===== config.mk =====
export PLATFORM = ihp-sg13g2
export DESIGN_NAME = ps2_scan_ctrl
export DESIGN_NICKNAME = d
export VERILOG_FILES = /design/src/rtl/ps2_scan_ctrl.sv
export SDC_FILE = /design/constraint.sdc
export NUM_CORES = 1
export LEC_CHECK = 0
export ABC_CLOCK_PERIOD_IN_PS = 2550
export CORE_MARGIN = 24
export CORE_UTILIZATION = 60
export DETAILED_ROUTE_END_ITERATION = 8
export DONT_BUFFER_PORTS = 1
export PLACE_DENSITY = 0.79
export SYNTH_ARGS = -nofsm -noshare
export SYNTH_HDL_FRONTEND = slang
export SYNTH_SLANG_ARGS = --single-unit

===== constraint.sdc =====
create_clock -name clk -period 2.55 [get_ports clk]
set_input_delay 0.255 -clock clk [delete_from_list [all_inputs] [get_ports clk]]
set_output_delay 0.255 -clock clk [all_outputs]
set_load 0.02 [all_outputs]

===== src/rtl/ps2_scan_ctrl.sv =====
// PS/2 scan-code sequencer: pops bytes from the ps2_keyboard FIFO, strips E0/F0
// prefixes and emits make/break/repeat key events plus a distinct-press counter.
module ps2_scan_ctrl #(
  parameter int unsigned CNT_W       = 8,
  parameter int unsigned PFX_TIMEOUT = 1000000
) (
  input  logic             clk,
  input  logic             rst,
  input  logic [7:0]       ps2_data_in,
  input  logic             ps2_ready,
  input  logic             ps2_overflow,
  output logic             ps2_nextdata_n,
  input  logic             err_clr,
  output logic [7:0]       key_code,
  output logic             key_ext,
  output logic             key_down,
  output logic             key_valid,
  output logic             key_repeat,
  output logic [CNT_W-1:0] press_cnt,
  output logic             ovf_err,
  output logic             pfx_err
);

  localparam int unsigned TMO_W = (PFX_TIMEOUT > 1) ? $clog2(PFX_TIMEOUT) : 1;
  localparam logic [7:0]  BYTE_EXT = 8'hE0;
  localparam logic [7:0]  BYTE_BRK = 8'hF0;

  typedef enum logic [1:0] {S_IDLE, S_POP, S_PARSE} state_e;

  state_e           state_q, state_d;
  logic [7:0]       byte_q, byte_d;
  logic             nextdata_n_q, nextdata_n_d;
  logic             ext_pend_q, ext_pend_d;
  logic             brk_pend_q, brk_pend_d;
  logic [TMO_W-1:0] tmo_q, tmo_d;
  logic [7:0]       code_q, code_d;
  logic             kext_q, kext_d;
  logic             down_q, down_d;
  logic [8:0]       held_q, held_d;
  logic             valid_q, valid_d;
  logic             rep_q, rep_d;
  logic [CNT_W-1:0] cnt_q, cnt_d;
  logic             ovf_q, ovf_d;
  logic             pfx_q, pfx_d;
  logic             pfx_set;
  logic             held_match;

  // State register and all registered outputs
  always_ff @(posedge clk) begin
    if (rst) begin
      state_q      <= S_IDLE;
      byte_q       <= 8'h00;
      nextdata_n_q <= 1'b1;
      ext_pend_q   <= 1'b0;
      brk_pend_q   <= 1'b0;
      tmo_q        <= '0;
      code_q       <= 8'h00;
      kext_q       <= 1'b0;
      down_q       <= 1'b0;
      held_q       <= 9'h000;
      valid_q      <= 1'b0;
      rep_q        <= 1'b0;
      cnt_q        <= '0;
      ovf_q        <= 1'b0;
      pfx_q        <= 1'b0;
    end else begin
      state_q      <= state_d;
      byte_q       <= byte_d;
      nextdata_n_q <= nextdata_n_d;
      ext_pend_q   <= ext_pend_d;
      brk_pend_q   <= brk_pend_d;
      tmo_q        <= tmo_d;
      code_q       <= code_d;
      kext_q       <= kext_d;
      down_q       <= down_d;
      held_q       <= held_d;
      valid_q      <= valid_d;
      rep_q        <= rep_d;
      cnt_q        <= cnt_d;
      ovf_q        <= ovf_d;
      pfx_q        <= pfx_d;
    end
  end

  // Next-state: IDLE -> POP -> PARSE -> IDLE, one byte per three cycles
  always_comb begin
    state_d = state_q;
    case (state_q)
      S_IDLE:  if (ps2_ready) state_d = S_POP;
      S_POP:   state_d = S_PARSE;
      S_PARSE: state_d = S_IDLE;
      default: state_d = S_IDLE;
    endcase
  end

  assign held_match = (held_q == {ext_pend_q, byte_q});

  // Datapath / output next values
  always_comb begin
    byte_d       = byte_q;
    nextdata_n_d = 1'b1;
    ext_pend_d   = ext_pend_q;
    brk_pend_d   = brk_pend_q;
    tmo_d        = tmo_q;
    code_d       = code_q;
    kext_d       = kext_q;
    down_d       = down_q;
    held_d       = held_q;
    valid_d      = 1'b0;
    rep_d        = 1'b0;
    cnt_d        = cnt_q;
    pfx_set      = 1'b0;

    case (state_q)
      S_IDLE: begin
        if (ps2_ready) begin
          byte_d       = ps2_data_in;
          nextdata_n_d = 1'b0;
        end
      end
      S_PARSE: begin
        tmo_d = '0;
        if (byte_q == BYTE_EXT) begin
          ext_pend_d = 1'b1;
        end else if (byte_q == BYTE_BRK) begin
          brk_pend_d = 1'b1;
        end else begin
          ext_pend_d = 1'b0;
          brk_pend_d = 1'b0;
          if (brk_pend_q) begin
            code_d  = byte_q;
            kext_d  = ext_pend_q;
            valid_d = 1'b1;
            if (held_match) down_d = 1'b0;
          end else if (down_q && held_match) begin
            rep_d = 1'b1;
          end else begin
            code_d  = byte_q;
            kext_d  = ext_pend_q;
            down_d  = 1'b1;
            held_d  = {ext_pend_q, byte_q};
            valid_d = 1'b1;
            cnt_d   = cnt_q + CNT_W'(1);
          end
        end
      end
      default: ;
    endcase

    // A prefix left dangling too long is dropped and flagged
    if (state_q != S_PARSE) begin
      if (ext_pend_q || brk_pend_q) begin
        if (tmo_q == TMO_W'(PFX_TIMEOUT - 1)) begin
          ext_pend_d = 1'b0;
          brk_pend_d = 1'b0;
          tmo_d      = '0;
          pfx_set    = 1'b1;
        end else begin
          tmo_d = tmo_q + TMO_W'(1);
        end
      end else begin
        tmo_d = '0;
      end
    end

    ovf_d = (ovf_q & ~err_clr) | ps2_overflow;
    pfx_d = (pfx_q & ~err_clr) | pfx_set;
  end

  assign ps2_nextdata_n = nextdata_n_q;
  assign key_code       = code_q;
  assign key_ext        = kext_q;
  assign key_down       = down_q;
  assign key_valid      = valid_q;
  assign key_repeat     = rep_q;
  assign press_cnt      = cnt_q;
  assign ovf_err        = ovf_q;
  assign pfx_err        = pfx_q;

endmodule


* Yosys cells after proc, flatten, opt, wreduce, memory -nomap -nowiden
Cells that the tools add are included. W data, S select, Z words.
Storage, ports and cells: register bits 64, latch bits 0, bits in writable memories 0, bits in read-only memories 0, output and inout bits 23, memories 0
Operators by class: $add $sub $neg 2, multipliers 0, div/mod/pow operators 0, $lt $le $gt $ge 0, eq/ne operators 10, shifts and indexed selects 0, muxes and demuxes 32, bitwise operators 11, reductions and logical operators 11
Operator list (count):
- $mux W20 | 4
- $mux W1 | 24
- $add A20 B1 Y20 const B | 1
- $eq A20 B20 Y1 const B | 1
- $eq A8 B8 Y1 const B | 2
- $mux W8 | 2
- $reduce_and A5 Y1 | 2
- $eq A9 B9 Y1 | 1
- $add A8 B1 Y8 const B | 1
- $not A1 Y1 | 7
- $ne A2 B2 Y1 const B | 3
- $reduce_or A5 Y1 | 1
- $pmux W2 S2 | 1
- $reduce_and A4 Y1 | 1
- $reduce_or A4 Y1 | 1
- $and A1 B1 Y1 | 2
- $eq A2 B1 Y1 const B | 1
- $eq A2 B2 Y1 const B | 1
- $logic_not A2 Y1 | 1
- $mux W2 | 1
- $ne A2 B1 Y1 const B | 1
- $or A1 B1 Y1 | 2
- $reduce_and A2 Y1 | 1
- $reduce_bool A2 Y1 | 1
- 3 further kinds | 3

* Logic depth before layout (Yosys ltp)
Gate-level depths: netlist of run 1.
depth in word-level cells 7, mapped depth 7

* Worst setup path after synthesis of run 1
OpenSTA, ideal clock, no wires.
kind register -> register, start register byte_q[0], end register code_q[0] (netlist: key_code[0]), arrival 0.975 ns, setup slack 1.454 ns, stages on the path, launching flop included 7, buffers on the path 1, cell sequence dfrbpq_1 -> xor2_1 -> nor4_1 -> nand3_1 -> o21ai_1 -> buf_4 -> mux2_1
On the way: longest elaborated chain between the ends 4, elaborated cells on any way between the ends 10
Ends and longest elaborated chain:
- start: declaration | RTL line 31 | logic [7:0] byte_q, byte_d;
- start signal: assignment | RTL line 68 | byte_q <= byte_d;
- $eq A9 B9 Y1 | RTL line 96 | assign held_match = (held_q == {ext_pend_q, byte_q});
- $logic_and A1 B1 Y1 | RTL line 135 | end else if (down_q && held_match) begin
- $ne A2 B2 Y1 (no line)
- $reduce_and A4 Y1 (no line)
- end signal: assignment | RTL line 73 | code_q <= code_d;
- end: declaration | RTL line 36 | logic [7:0] code_q, code_d;
Several ways; a longest one is shown, not always the timed one. The select of a mux whose other input is x is not followed. A chain may end at the register's enable or synchronous reset.

* Worst setup path after layout of run 1
start register byte_q[6], end register code_q[1] (netlist: key_code[1])
On the way: longest elaborated chain between the ends 4, elaborated cells on any way between the ends 8
Ends and longest elaborated chain (RTL line):
- $eq A9 B9 Y1 | 96
- $logic_and A1 B1 Y1 | 135
- $ne A2 B2 Y1 (no line)
- $reduce_and A4 Y1 (no line) *
Every way passes the cells marked *; elsewhere a longest branch is shown, timed or not.

==> results of run 1 <==
## cells in the final DEF, fill, tap and decap left out
cell type	instances
sg13g2_and4_1	4
sg13g2_tiehi	64
sg13g2_o21ai_1	5
sg13g2_a21oi_1	13
sg13g2_buf_8	16
sg13g2_nand2b_1	3
sg13g2_nand4_1	9
sg13g2_nor4_1	7
sg13g2_dfrbpq_1	64
sg13g2_nor2b_1	31
sg13g2_xnor2_1	11
sg13g2_and3_1	3
sg13g2_inv_1	12
sg13g2_nand3_1	9
sg13g2_or3_1	1
sg13g2_buf_4	1
sg13g2_nor3_2	1
sg13g2_nor3_1	9
sg13g2_nand3b_1	2
sg13g2_xor2_1	17
sg13g2_dlygate4sd3_1	3
sg13g2_nand2_1	28
sg13g2_buf_1	7
sg13g2_nor2_2	1
sg13g2_nor2_1	36
sg13g2_or2_1	3
sg13g2_nor4_2	2
sg13g2_a21oi_2	1
sg13g2_mux2_1	26
sg13g2_nand2b_2	1
## worst register-to-register path, stage by stage (launching register included)
cell and delay (ns):
sg13g2_dfrbpq_1 0.23, sg13g2_xor2_1 0.13, sg13g2_nor3_1 0.18, sg13g2_nand3b_1 0.13, sg13g2_o21ai_1 0.25, sg13g2_buf_1 0.27
sg13g2_mux2_1 0.21
## kinds of logic (layout without fill, tap and decap cells)
kind of cell,Yosys count,count (layout)
AO/OA/AOI/OAI,19,19
multiplexers,26,26
other,1,64
buffers and inverters,26,39
flip-flops,64,64
XOR/XNOR,28,28
AND/OR/NAND/NOR,150,150
## cell usage after synthesis, drive strengths merged
cell    count
or3         1
nand3       9
buf        14
or2         3
nor2b      31
mux2       26
nor2       37
o21ai       5
nor3       10
nor4        9
nand4       9
nand2b      4
nand3b      2
inv        12
xnor2      11
and4        4
and3        3
dfrbpq     64
xor2       17
a21oi      14
tiehi       1
nand2      28
## metal layers
metal	wire (µm)	up-vias	track usage, %
Metal1	-	1196	-
Metal2	5110	917	16.1
Metal3	3530	17	8.64
Metal4	73	0	0
Metal5	0	-	0
## sequential cells by signal, indices dropped and copies added (netlist names)
name	cells
brk_pend_q	1
byte_q	8
ext_pend_q	1
held_q	9
key_code	8
key_down	1
key_ext	1
key_repeat	1
key_valid	1
ovf_err	1
pfx_err	1
press_cnt	8
ps2_nextdata_n	1
state_q	2
tmo_q	20
## worst max path at each step
| stage | startpoint | depth (start not counted) | slack (ns) | endpoint |
|---|---|---|---|---|
| 2_1_floorplan | byte_q[0] | 6 | 1.45 | key_code[0] |
| 3_3_place_gp | byte_q[0] | 6 | 1.04 | key_code[2] |
| 3_5_place_dp | byte_q[6] | 6 | 1.03 | key_code[1] |
| 4_1_cts | byte_q[6] | 6 | 1.01 | key_code[1] |
| 5_1_grt | byte_q[0] | 6 | 0.88 | key_code[0] |
| 6_report | byte_q[6] | 6 | 1.03 | key_code[1] |
## stage by stage
stage          setup slack, ns  instances  cell area (µm²)
3_5_place_dp              1.03        368             6110
6_report                  1.03        390             6570
2_1_floorplan             1.45        377             6220
3_3_place_gp              1.04        368             6110
4_1_cts                   1.01        387             6540
5_1_grt                  0.884        390             6570
## power groups by stage
stage / Sequential (W) / Clock (W) / Combinational (W)
CTS: 0.00139 / 0.000751 / 0.0000614
floorplan: 0.00140 / 0 / 0.0000601
global route: 0.00139 / 0.000798 / 0.0000736
global placement: 0.00140 / 0 / 0.0000566
finish: 0.00139 / 0.000735 / 0.0000652
detailed placement: 0.00140 / 0 / 0.0000576
## final cells by class
type | instances | area share [%]
flip-flops and latches | 64 | 47.7
multi-input cells | 223 | 36.7
tie cells | 64 | 7.07
clock buffers | 17 | 5.97
repair buffers | 10 | 1.52
inverters | 12 | 0.994
## timing repair
action / in CTS / in global routing
endpoints found under the setup margin: 0 / 0
endpoints found under the hold margin: 12 / 1
hold buffers: 2 / 1
setup buffers: 0 / 0
resized for setup: 0 / 0
==> results by stage, run 1 <==
Synthesis:
- After synthesis, the largest family of logic cells by area is simple AND/OR/NAND/NOR gates.
- In the post-synthesis netlist, the biggest area contributors are sg13g2_dfrbpq_1 (54%), sg13g2_mux2_1 (8.2%), sg13g2_nor2b_1 (4.9%).
- The biggest area contributor in the post-synthesis netlist is sg13g2_dfrbpq_1.
- Summing the areas of all and, or, nand and nor instances in the mapped netlist gives 23.5% of the synthesized area.
- The number of standard cells after synthesis is 314.
- The number of warnings printed during yosys synthesis is 1.
- In this run, synthesis produced a sequential element count of 64.
- After synthesis, the share of cell area in mux cells is 8.18%.
- The post-synthesis compound-gate area fraction is 3.08%.
- The sequential fraction of the synthesis area is 54.4%.
- In this run, distinct cell masters in the synthesized netlist total 30.
- The mean instance size in the synthesized netlist is 18.4 µm².
- The synthesized design devotes to its leading area cell type 54.4% of total area.
- Summing every instance area after synthesis gives 5760 µm².
- The xor/xnor share of the synthesized area is 7.05%.

Timing:
- Setup violations remaining at the end of the flow were counted as 0.
- The minimum clock period is 1.52 ns.
- Setup repair after global routing left no endpoint under its margin.
- Based on the critical path, the design can be clocked at up to 657 MHz.
- The count of final max-slew check failures is 0.
- The final critical path takes up 59.7% of the cycle.
- Final hold analysis gives a worst-case slack of -0.000655 ns.
- The sum of negative setup slack is 0 ns.
- The maximum clock skew at final layout is 0.00283 ns.
- The hold violation total from the final report is 1.
- For the pin with the worst max-slew slack, the measured transition is 0.329 ns.
- The worst pin sits at a relative slew slack of 86.9%.
- The number of max-fanout violations in the final report was 1.

Placement:
- The final estimated routing congestion in global placement is 0.491.
- The number of buffer cells added on primary ports is 0.
- Once detailed placement completed, the half-perimeter wirelength came to 6440 µm.

Worst setup path:
- Walking the worst path, the cells encountered are xor2_1 -> nor3_1 -> nand3b_1 -> o21ai_1 -> buf_1 -> mux2_1.
- The critical path's top delay family is simple AND/OR/NAND/NOR gates.
- The cell depth of the worst flop-to-flop path is 6.
- The data arrival time of the worst path is 1.74 ns.
- The capture point of the worst reg-to-reg path is key_code[1].
- The number of buffers and inverters on the critical path is 1.
- The category of the worst setup path capture point is a flip-flop.
- The worst flop-to-flop path startpoint is byte_q[6].
- Across all register-to-register paths, the minimum setup slack is 1.03 ns.
- The largest individual stage delay along the critical path comes from the cell sg13g2_buf_1.
- The worst setup path is of the flip-flop to flip-flop kind.
- STA puts the critical path data required time at 2.77 ns.
- Along the worst path, the maximum fanout reaches 7.
- The stage delay of the slowest cell on the critical path is 0.27 ns.
- The startpoint kind of the worst setup timing path is a flip-flop.

Die:
- The die is 146 µm tall.
- The region available for standard cell placement spans 9250 µm².
- The width of the chip is 146 µm.
- The floorplan step defined a die boundary enclosing 21300 µm².
- The standard-cell row count is 25.
- For this design the top-level I/O count stands at 36.
- The well tap count is 0.
- For this configuration, the core starts out at a cell density of 62.3%.

Detailed routing:
- The count of nets left with antenna violations once routing finished came out at 0.
- After detailed routing, the average wire length per cell comes to 22.3 µm.
- The first detailed-routing pass took 4 iterations.
- The aggregate routed wire length is 8710 µm.
- After detailed routing, the number of remaining DRC violations is 0.
- Dividing the detail-routed via count by the number of cells gives 5.46.
- The initial detailed-routing violation count is 134.
- The final route contains 2130 vias.

Status:
- The final reports fail on hold timing, fanout limit.
- The flow ran to the end, but the final reports show violations.

Job:
- The count of maximum capacitance violations is 0.

Worst hold path:
- The destination of the worst hold path is key_repeat.
- The number of stages on the worst hold path is 1.
- The tightest min-delay check is of the primary input to flip-flop type.
- The startpoint of the lowest-slack hold path is rst.

Clocking:
- The number of clock buffers added by TritonCTS is 17.
- No sink is reached through more buffers than the 2 on the longest clock path.
- The number of clock sinks is 64.
- The clock tree root buffer cell is sg13g2_buf_4.
- Clock-pin slew was measured on the worst setup and hold paths at 0.03 ns.
- The TritonCTS clock tree is built.
- The clock latency reported for the late side of the worst-skew pair is 0.33 ns.
- The count of H-tree levels built during CTS is 4.

Power:
- The sequential share of power is 63.4%.
- Net switching is 14.4% of the power.
- Summed over all nets, the switching power comes to 0.000315 W.
- The analysis attributes to cell leakage a power of 199 nW.
- The total power is 0.00219 W.
- The areal power density over the cells is 333 nW/µm².
- The combinational group share of total power is 3.0%.
- The largest vdd supply drop is 2200 µV.
- The share of power burned in the clock network is 33.6%.
- The internal power is 0.00187 W.

Cells and area:
- The layout overhead on the synthesized area is 14.0%.
- Cells fill 71.0% of the core in the end.
- The number of nets in the final layout is 405.
- Counting the fill cells in the layout gives 423.
- The register cell area after layout is 3140 µm².
- In the final layout, the share of cells above drive strength 1 is 5.90%.
- The multi-input logic area is 2410 µm².
- The number of diodes added for antenna fixing is 0.

GRT:
- The global router's overall resource usage is 5.96%.
- The initial antenna violation count was 0.
- Entering global routing, the biggest net connects 51 pins.
- The via count of the first global-routing pass is 2207.
- The aggregate global routing overflow is 0.
- The global-route wire length before repair is 14000 µm.
Power figures use the tool's default switching activity.
==> run 2, diff against run 1 <==
Settings changed: ABC_CLOCK_PERIOD_IN_PS 2550 to 1400.
Clock period 2.55 ns to 1.4 ns, I/O delays scaled along.
==> run 2 against run 1 <==
  * The flow finishes with violations (fanout limit)
  * Final cell count grew 7.4%
  * Clock-buffer cell count is the same
  * Core utilization grew 4.0 points
  * Sequential share of layout area shrank 2.6 points
  * Highest routed layer unchanged
==> results by stage, run 2 (synthesized netlist as in run 1, its figures left out) <==
Clocking:
- The number of buffers on the longest clock path is 2 (unchanged).
- The number of clock sinks is 64 (unchanged).
- The TritonCTS buffer count was 17 (unchanged).
- The clock-pin slew of the registers on the worst-case setup and hold paths is 0.03 ns (about the same).
- The clock tree root buffer cell is sg13g2_buf_4.
- The count of H-tree levels built during CTS is 4 (unchanged).
- The clock latency reported for the late side of the worst-skew pair is 0.33 ns (about the same).
- The TritonCTS clock tree is built.

Timing:
- Setup repair after global routing left no endpoint under its margin.
- The number of max-fanout violations in the final report is 1 (unchanged).
- The final setup violation count is 0 (unchanged).
- The worst relative slew slack came to 88.9% (+2.0 points).
- The minimum clock period is 1.28 ns (-0.242 ns).
- The maximum clock skew at final layout is 0.00560 ns (+0.00277 ns).
- The count of final max-slew check failures is 0 (unchanged).
- The hold violation total from the final report is 0 (-1).
- The maximum clock frequency is 782 MHz (+19%).
- The sum of negative setup slack is 0 ns (unchanged).
- The actual transition at the worst max-transition pin is 0.279 ns (-0.0501 ns).
- The portion of the clock cycle consumed by the worst path in the final layout is 91.4% (+32 points).

Power:
- The internal power is 0.00344 W (+84%).
- The largest vdd supply drop came to 6530 µV (+200%).
- The share of power burned in the clock network was 33.0% (-0.6 points).
- The sequential share of power came to 62.7% (-0.7 points).
- The combinational group share of total power was 4.3% (+1.3 points).
- The areal power density over the cells is 581 nW/µm² (+74%).
- The switching power total was 0.000593 W (+88%).
- The share of total power consumed by net switching is 14.7% (+0.31 points).
- The static power due to leakage is 184 nW (-7.6%).

Cells and area:
- Counting flops per register, the top entry is tmo_q.
- The number of nets in the final layout is 434 (+7.2%).
- The largest registers in the layout are tmo_q (20), held_q (9).
- The library cells used most frequently in the layout, excluding fill and tap cells, are sg13g2_dfrbpq_1 (64), sg13g2_tiehi (64), sg13g2_nor2_1 (35), sg13g2_nor2b_1 (31), sg13g2_nand2_1 (28).
- The flip-flop count of the largest register, all copies and words added is 20 (unchanged).
- The layout overhead on the synthesized area is 20.4%.
- The final cell count without fillers is 419 (+7.4%).
- The share of final-layout standard cells stronger than drive strength 1 was 7.16% (+1.3 points).
- The number of diodes added for antenna fixing is 0 (unchanged).

Worst setup path:
- The endpoint identified for the worst register-to-register timing path is key_code[3].
- The category of the worst setup path capture point is a flip-flop.
- The data arrival time of the worst path came to 1.48 ns (-0.26 ns).
- The cell depth of the worst flop-to-flop path is 7 (+1).
- The worst register-to-register path begins at byte_q[0].
- The worst-path maximum fanout is 4 (-3).
- The critical setup path kind is flip-flop to flip-flop.
- The required time reported for the critical path endpoint was 1.60 ns (-1.17 ns).
- The slack of the worst reg-to-reg path was 0.12 ns (-0.91 ns).
- The startpoint kind of the worst setup timing path is a flip-flop.

Die:
- The width of the chip came to 146 µm (unchanged).
- The area enclosed by the die boundary came to 21300 µm² (unchanged).
- The well tap count is 0 (unchanged).
- The die height is 146 µm (unchanged).
- The standard-cell row count was 25 (unchanged).
- The floorplan core area is 9250 µm² (unchanged).
- The starting density of the core is 62.3% (unchanged).
- The number of placed I/O pins came to 36 (unchanged).

Worst hold path:
- The destination of the worst hold path is state_q[0].
- The class of the worst hold path is primary input to flip-flop.
- The number of stages on the worst hold path is 3 (+2).
- The startpoint of the lowest-slack hold path is ps2_ready.

GRT:
- The global-route track usage on Metal2 is 17.7% (+1.6 points).
- The fraction of Metal4 tracks used by global routing is 0% (unchanged).
- The aggregate global routing overflow is 0 (unchanged).
- Metal2 is the most crowded layer.
- The initial antenna violation count is 0 (unchanged).
- The pin count of the biggest net entering global routing is 40 (-22%).
- The via count of the first global-routing pass was 2377 (+7.7%).
- The Metal3 track utilization from global routing is 9.18% (+0.54 points).
- The global router's overall resource usage is 6.46% (+0.50 points).
- The global-route wire length before repair is 15300 µm (+9.3%).

Placement:
- The cell count after placement is 376 (+2.2%).
- The post-DP HPWL was 6460 µm (+0.39%).
- The final estimated routing congestion in global placement was 0.518 (+5.7%).
- The number of buffer cells added on primary ports is 0 (unchanged).

Status:
- The flow ran to the end, but the final reports show violations.
- The final reports fail on fanout limit.

Detailed routing:
- The wire length per cell after detailed routing is 23.4 µm (+4.9%).
- The remaining design rule violation count was 0 (unchanged).
- The total iterations of the first detailed-routing run is 6 (+2).
- The initial detailed-routing violation count is 196 (+46%).
- The total via count after detailed routing is 2361 (+11%).
- The aggregate routed wire length is 9820 µm (+13%).
- The residual antenna-violating net count after detailed routing is 0 (unchanged).
- The average vias per placed instance came to 5.63 (+3.2%).

Job:
- The count of maximum capacitance violations is 0 (unchanged).
[run 2: cell count changes in the layout (fill, tap and decap cells not counted), sizes merged]
cell / before / now
buf: 24 / 40
dlygate4sd3: 3 / 16
[run 2: cell type report]
| cell class | count | area (µm²) |
|---|---|---|
| flip-flops and latches | 64 | 3140 |
| multi-input cells | 223 | 2430 |
| fillers | 399 | 2310 |
| tie cells | 64 | 464 |
| repair buffers | 39 | 455 |
| clock buffers | 17 | 392 |
| inverters | 12 | 65.3 |
[run 2: how the worst max path moves through the flow]
stage	slack [ns]	cells past startpoint	from	end
after floorplan	0.30	6	byte_q[0]	key_code[0]
after global placement	0.12	6	byte_q[0]	key_code[3]
after detailed placement	0.03	6	byte_q[3]	key_code[7]
after CTS	0.02	6	byte_q[3]	key_code[7]
after global routing	0.005	5	tmo_q[0]	tmo_q[12]
final	0.12	7	byte_q[0]	key_code[3]
[run 2: worst max-delay path, cell delays in order (launching register included)]
cell             delay [ns]
sg13g2_dfrbpq_1        0.20
sg13g2_xor2_1          0.13
sg13g2_nor4_1          0.18
sg13g2_nand3_1         0.13
sg13g2_o21ai_1         0.11
sg13g2_buf_2           0.12
sg13g2_buf_1           0.12
sg13g2_mux2_1          0.18
[run 2: stage by stage]
step	hold WS (ns)	area, µm²	util (%)	worst slack [ns]	power (W)
finish	0.0298	6940	75.0	0.121	0.00403
global route	0.0247	6940	75.0	0.00467	0.00416
CTS	0.000511	6830	73.9	0.0225	0.00404
detailed placement	0.215	6200	67.0	0.0323	0.00266
global placement	0.213	6200	67.0	0.116	0.00266
floorplan	0.235	6220	-	0.304	0.00265
[run 2: per-layer routing]
| metal | up-vias | wire length [µm] |
|---|---|---|
| Metal1 | 1260 | - |
| Metal2 | 1057 | 5670 |
| Metal3 | 44 | 3930 |
| Metal4 | 0 | 217 |
| Metal5 | - | 0 |
[run 2: what timing repair did]
action | 4_1_cts | 5_1_grt
resized for setup | 0 | 3
setup buffers | 0 | 2
endpoints found under the hold margin | 35 | 1
hold buffers | 15 | 1
endpoints found under the setup margin | 0 | 10
[run 2: power groups by stage]
stage	clock [W]	combinational [W]	sequential [W]
6_report	0.00133	0.000174	0.00253
5_1_grt	0.00144	0.000191	0.00253
4_1_cts	0.00136	0.000156	0.00253
3_5_place_dp	0	0.000113	0.00255
3_3_place_gp	0	0.000111	0.00255
2_1_floorplan	0	0.000109	0.00255
==> run 3, diff against run 2 <==
Settings changed: ABC_CLOCK_PERIOD_IN_PS 1400 to 1510.
Clock period 1.4 ns to 1.51 ns, I/O delays scaled along.
==> run 3 against run 2 <==
  * The run still ends with fanout limit unresolved
  * Global-route usage about the same
  * Die area unchanged
  * Sequential cell count unchanged
  * Highest routed layer unchanged
  * Clock skew decreased by 0.0014 ns
==> results by stage, run 3 (synthesized netlist as in run 1, its figures left out) <==
Status:
- The flow ran to the end, but the final reports show violations.
- The final reports fail on fanout limit.

Detailed routing:
- The aggregate routed wire length is 9480 µm (-3.5%).
- The wire length per cell after detailed routing is 23.2 µm (-1.1%).
- The remaining design rule violation count is 0 (unchanged).
- The total iterations of the first detailed-routing run was 5 (-1).
- The initial detailed-routing violation count is 153 (-22%).
- The total via count after detailed routing came to 2258 (-4.4%).
- The average vias per placed instance is 5.52 (-2.0%).
- The residual antenna-violating net count after detailed routing was 0 (unchanged).

GRT:
- The aggregate global routing overflow is 0 (unchanged).
- The pin count of the biggest net entering global routing is 22 (-45%).
- The via count of the first global-routing pass is 2300 (-3.2%).
- The global router's overall resource usage is 6.42% (-0.037 points).
- The initial antenna violation count was 0 (unchanged).
- The global-route wire length before repair was 15100 µm (-1.2%).

Die:
- The well tap count is 0 (unchanged).
- The die height was 146 µm (unchanged).
- The floorplan core area came to 9250 µm² (unchanged).
- The number of placed I/O pins came to 36 (unchanged).
- The area enclosed by the die boundary was 21300 µm² (unchanged).
- The standard-cell row count came to 25 (unchanged).
- The width of the chip is 146 µm (unchanged).
- The starting density of the core is 62.3% (unchanged).

Cells and area:
- The number of nets in the final layout was 424 (-2.3%).
- The share of final-layout standard cells stronger than drive strength 1 was 6.11% (-1.0 points).
- The fill cell total of the finished layout is 404 (+1.3%).
- The final cell count without fillers is 409 (-2.4%).
- The layout overhead on the synthesized area is 18.9%.
- The largest registers in the layout are tmo_q (20), held_q (9).
- The library cells used most frequently in the layout, excluding fill and tap cells, are sg13g2_dfrbpq_1 (64), sg13g2_tiehi (64), sg13g2_nor2_1 (36), sg13g2_nor2b_1 (31), sg13g2_nand2_1 (28).
- The number of diodes added for antenna fixing came to 0 (unchanged).
- The utilization of the core after routing is 74.0% (-0.98 points).
- The flip-flop count of the largest register, all copies and words added was 20 (unchanged).
- Ranked by flip-flop count, first place goes to tmo_q.

Worst setup path:
- The category of the worst setup path capture point is a flip-flop.
- The worst setup path is of the flip-flop to flip-flop kind.
- Walking the worst path, the cells encountered are xor2_1 -> nor4_1 -> nand3_1 -> o21ai_1 -> buf_1 -> mux2_1.
- The data arrival time of the worst path is 1.57 ns (+0.09 ns).
- The worst-path maximum fanout is 6 (+2).
- The startpoint kind of the worst setup timing path is a flip-flop.
- The critical path's top delay family is simple AND/OR/NAND/NOR gates.
- Among all stages on the critical path, the largest delay is contributed by sg13g2_dfrbpq_1.
- The number of buffer and inverter instances along the worst setup path was 1 (-1).
- The stage delay of the slowest cell on the critical path came to 0.20 ns (about the same).
- The required time reported for the critical path endpoint came to 1.72 ns (+0.12 ns).

Clocking:
- The clock tree root buffer cell is sg13g2_buf_4.
- The clock-pin slew of the registers on the worst-case setup and hold paths is 0.03 ns (about the same).
- The TritonCTS clock tree is built.
- The TritonCTS buffer count came to 17 (unchanged).
- The count of H-tree levels built during CTS is 4 (unchanged).
- The post-CTS setup buffer count is 0 (unchanged).
- The clock latency reported for the late side of the worst-skew pair is 0.33 ns (about the same).
- The number of buffers on the longest clock path is 2 (unchanged).
- The number of clock sinks is 64 (unchanged).

Placement:
- The number of buffer cells added on primary ports was 0 (unchanged).
- The cell count after placement is 369 (-1.9%).
- The post-DP HPWL came to 6490 µm (+0.43%).
- The final estimated routing congestion in global placement was 0.506 (-2.3%).

Timing:
- The maximum clock frequency came to 737 MHz (-5.7%).
- The count of final max-slew check failures is 0 (unchanged).
- The actual transition at the worst max-transition pin is 0.296 ns (+0.0167 ns).
- Setup repair after global routing left no endpoint under its margin.
- The minimum clock period is 1.36 ns (+0.0769 ns).
- The worst relative slew slack is 88.2% (-0.67 points).
- The final setup violation count is 0 (unchanged).
- The hold violation total from the final report is 0 (unchanged).
- The number of max-fanout violations in the final report is 1 (unchanged).
- The sum of negative setup slack is 0 ns (unchanged).
- The portion of the clock cycle consumed by the worst path in the final layout was 89.8% (-1.6 points).
- The maximum clock skew at final layout is 0.00425 ns (-0.00135 ns).

Power:
- The largest vdd supply drop is 4660 µV (-29%).
- The static power due to leakage is 187 nW (+1.7%).
- The areal power density over the cells is 545 nW/µm² (-6.1%).

Worst hold path:
- The class of the worst hold path is primary input to flip-flop.

Job:
- The count of maximum capacitance violations is 0 (unchanged).
[run 3: power breakdown]
group          switching [W]  internal [W]
registers          0.0000216       0.00232
logic              0.0000846     0.0000669
clock network       0.000445      0.000796
total               0.000551       0.00319
[run 3: what timing repair did]
action                     in CTS  in global routing
hold endpoints to repair       23                  6
hold buffers                   17                  1
setup endpoints to repair       0                  1
resized for setup               0                  1
[run 3: metrics by stage]
step                worst slack [ns]  power (W)  hold slack (ns)  area [µm²]
finish                         0.154    0.00374           0.0148        6850
global route                  0.0690    0.00385           0.0123        6850
CTS                            0.113    0.00375         0.000487        6790
detailed placement             0.131    0.00247            0.223        6120
global placement               0.141    0.00246            0.224        6120
floorplan                      0.414    0.00246            0.246        6220
[run 3: routing by layer]
| layer | vias to the layer above | routed length, µm | global-route usage (%) | share of wire (%) |
|---|---|---|---|---|
| Metal1 | 1232 | - | - | - |
| Metal2 | 990 | 5490 | 17.4 | 58 |
| Metal3 | 36 | 3870 | 9.22 | 41 |
| Metal4 | 0 | 125 | 0 | 1.3 |
| Metal5 | - | 0 | 0 | 0 |
[run 3: final timing paths]
| path | start | to | slack [ns] | cells after the start |
|---|---|---|---|---|
| max | byte_q[0] | key_code[2] | 0.15 | 6 |
| min | rst | key_code[6] | 0.01 | 2 |
| max reg2reg | byte_q[0] | key_code[2] | 0.15 | 6 |
| min reg2reg | state_q[0] | state_q[1] | 0.31 | 2 |
[run 3: layout make-up]
class | instances | area, µm² | share of cell area (%)
Multi-Input combinational cell | 223 | 2420 | 35.3
Timing Repair Buffer | 29 | 376 | 5.48
Clock buffer | 17 | 392 | 5.72
Sequential cell | 64 | 3140 | 45.8
Tie cell | 64 | 464 | 6.78
Inverter | 12 | 65.3 | 0.953
[run 3: worst reg2reg max path, stage by stage (launching register included)]
cell and delay (ns):
sg13g2_dfrbpq_1 0.20, sg13g2_xor2_1 0.13, sg13g2_nor4_1 0.18, sg13g2_nand3_1 0.15, sg13g2_o21ai_1 0.17, sg13g2_buf_1 0.20, sg13g2_mux2_1 0.20
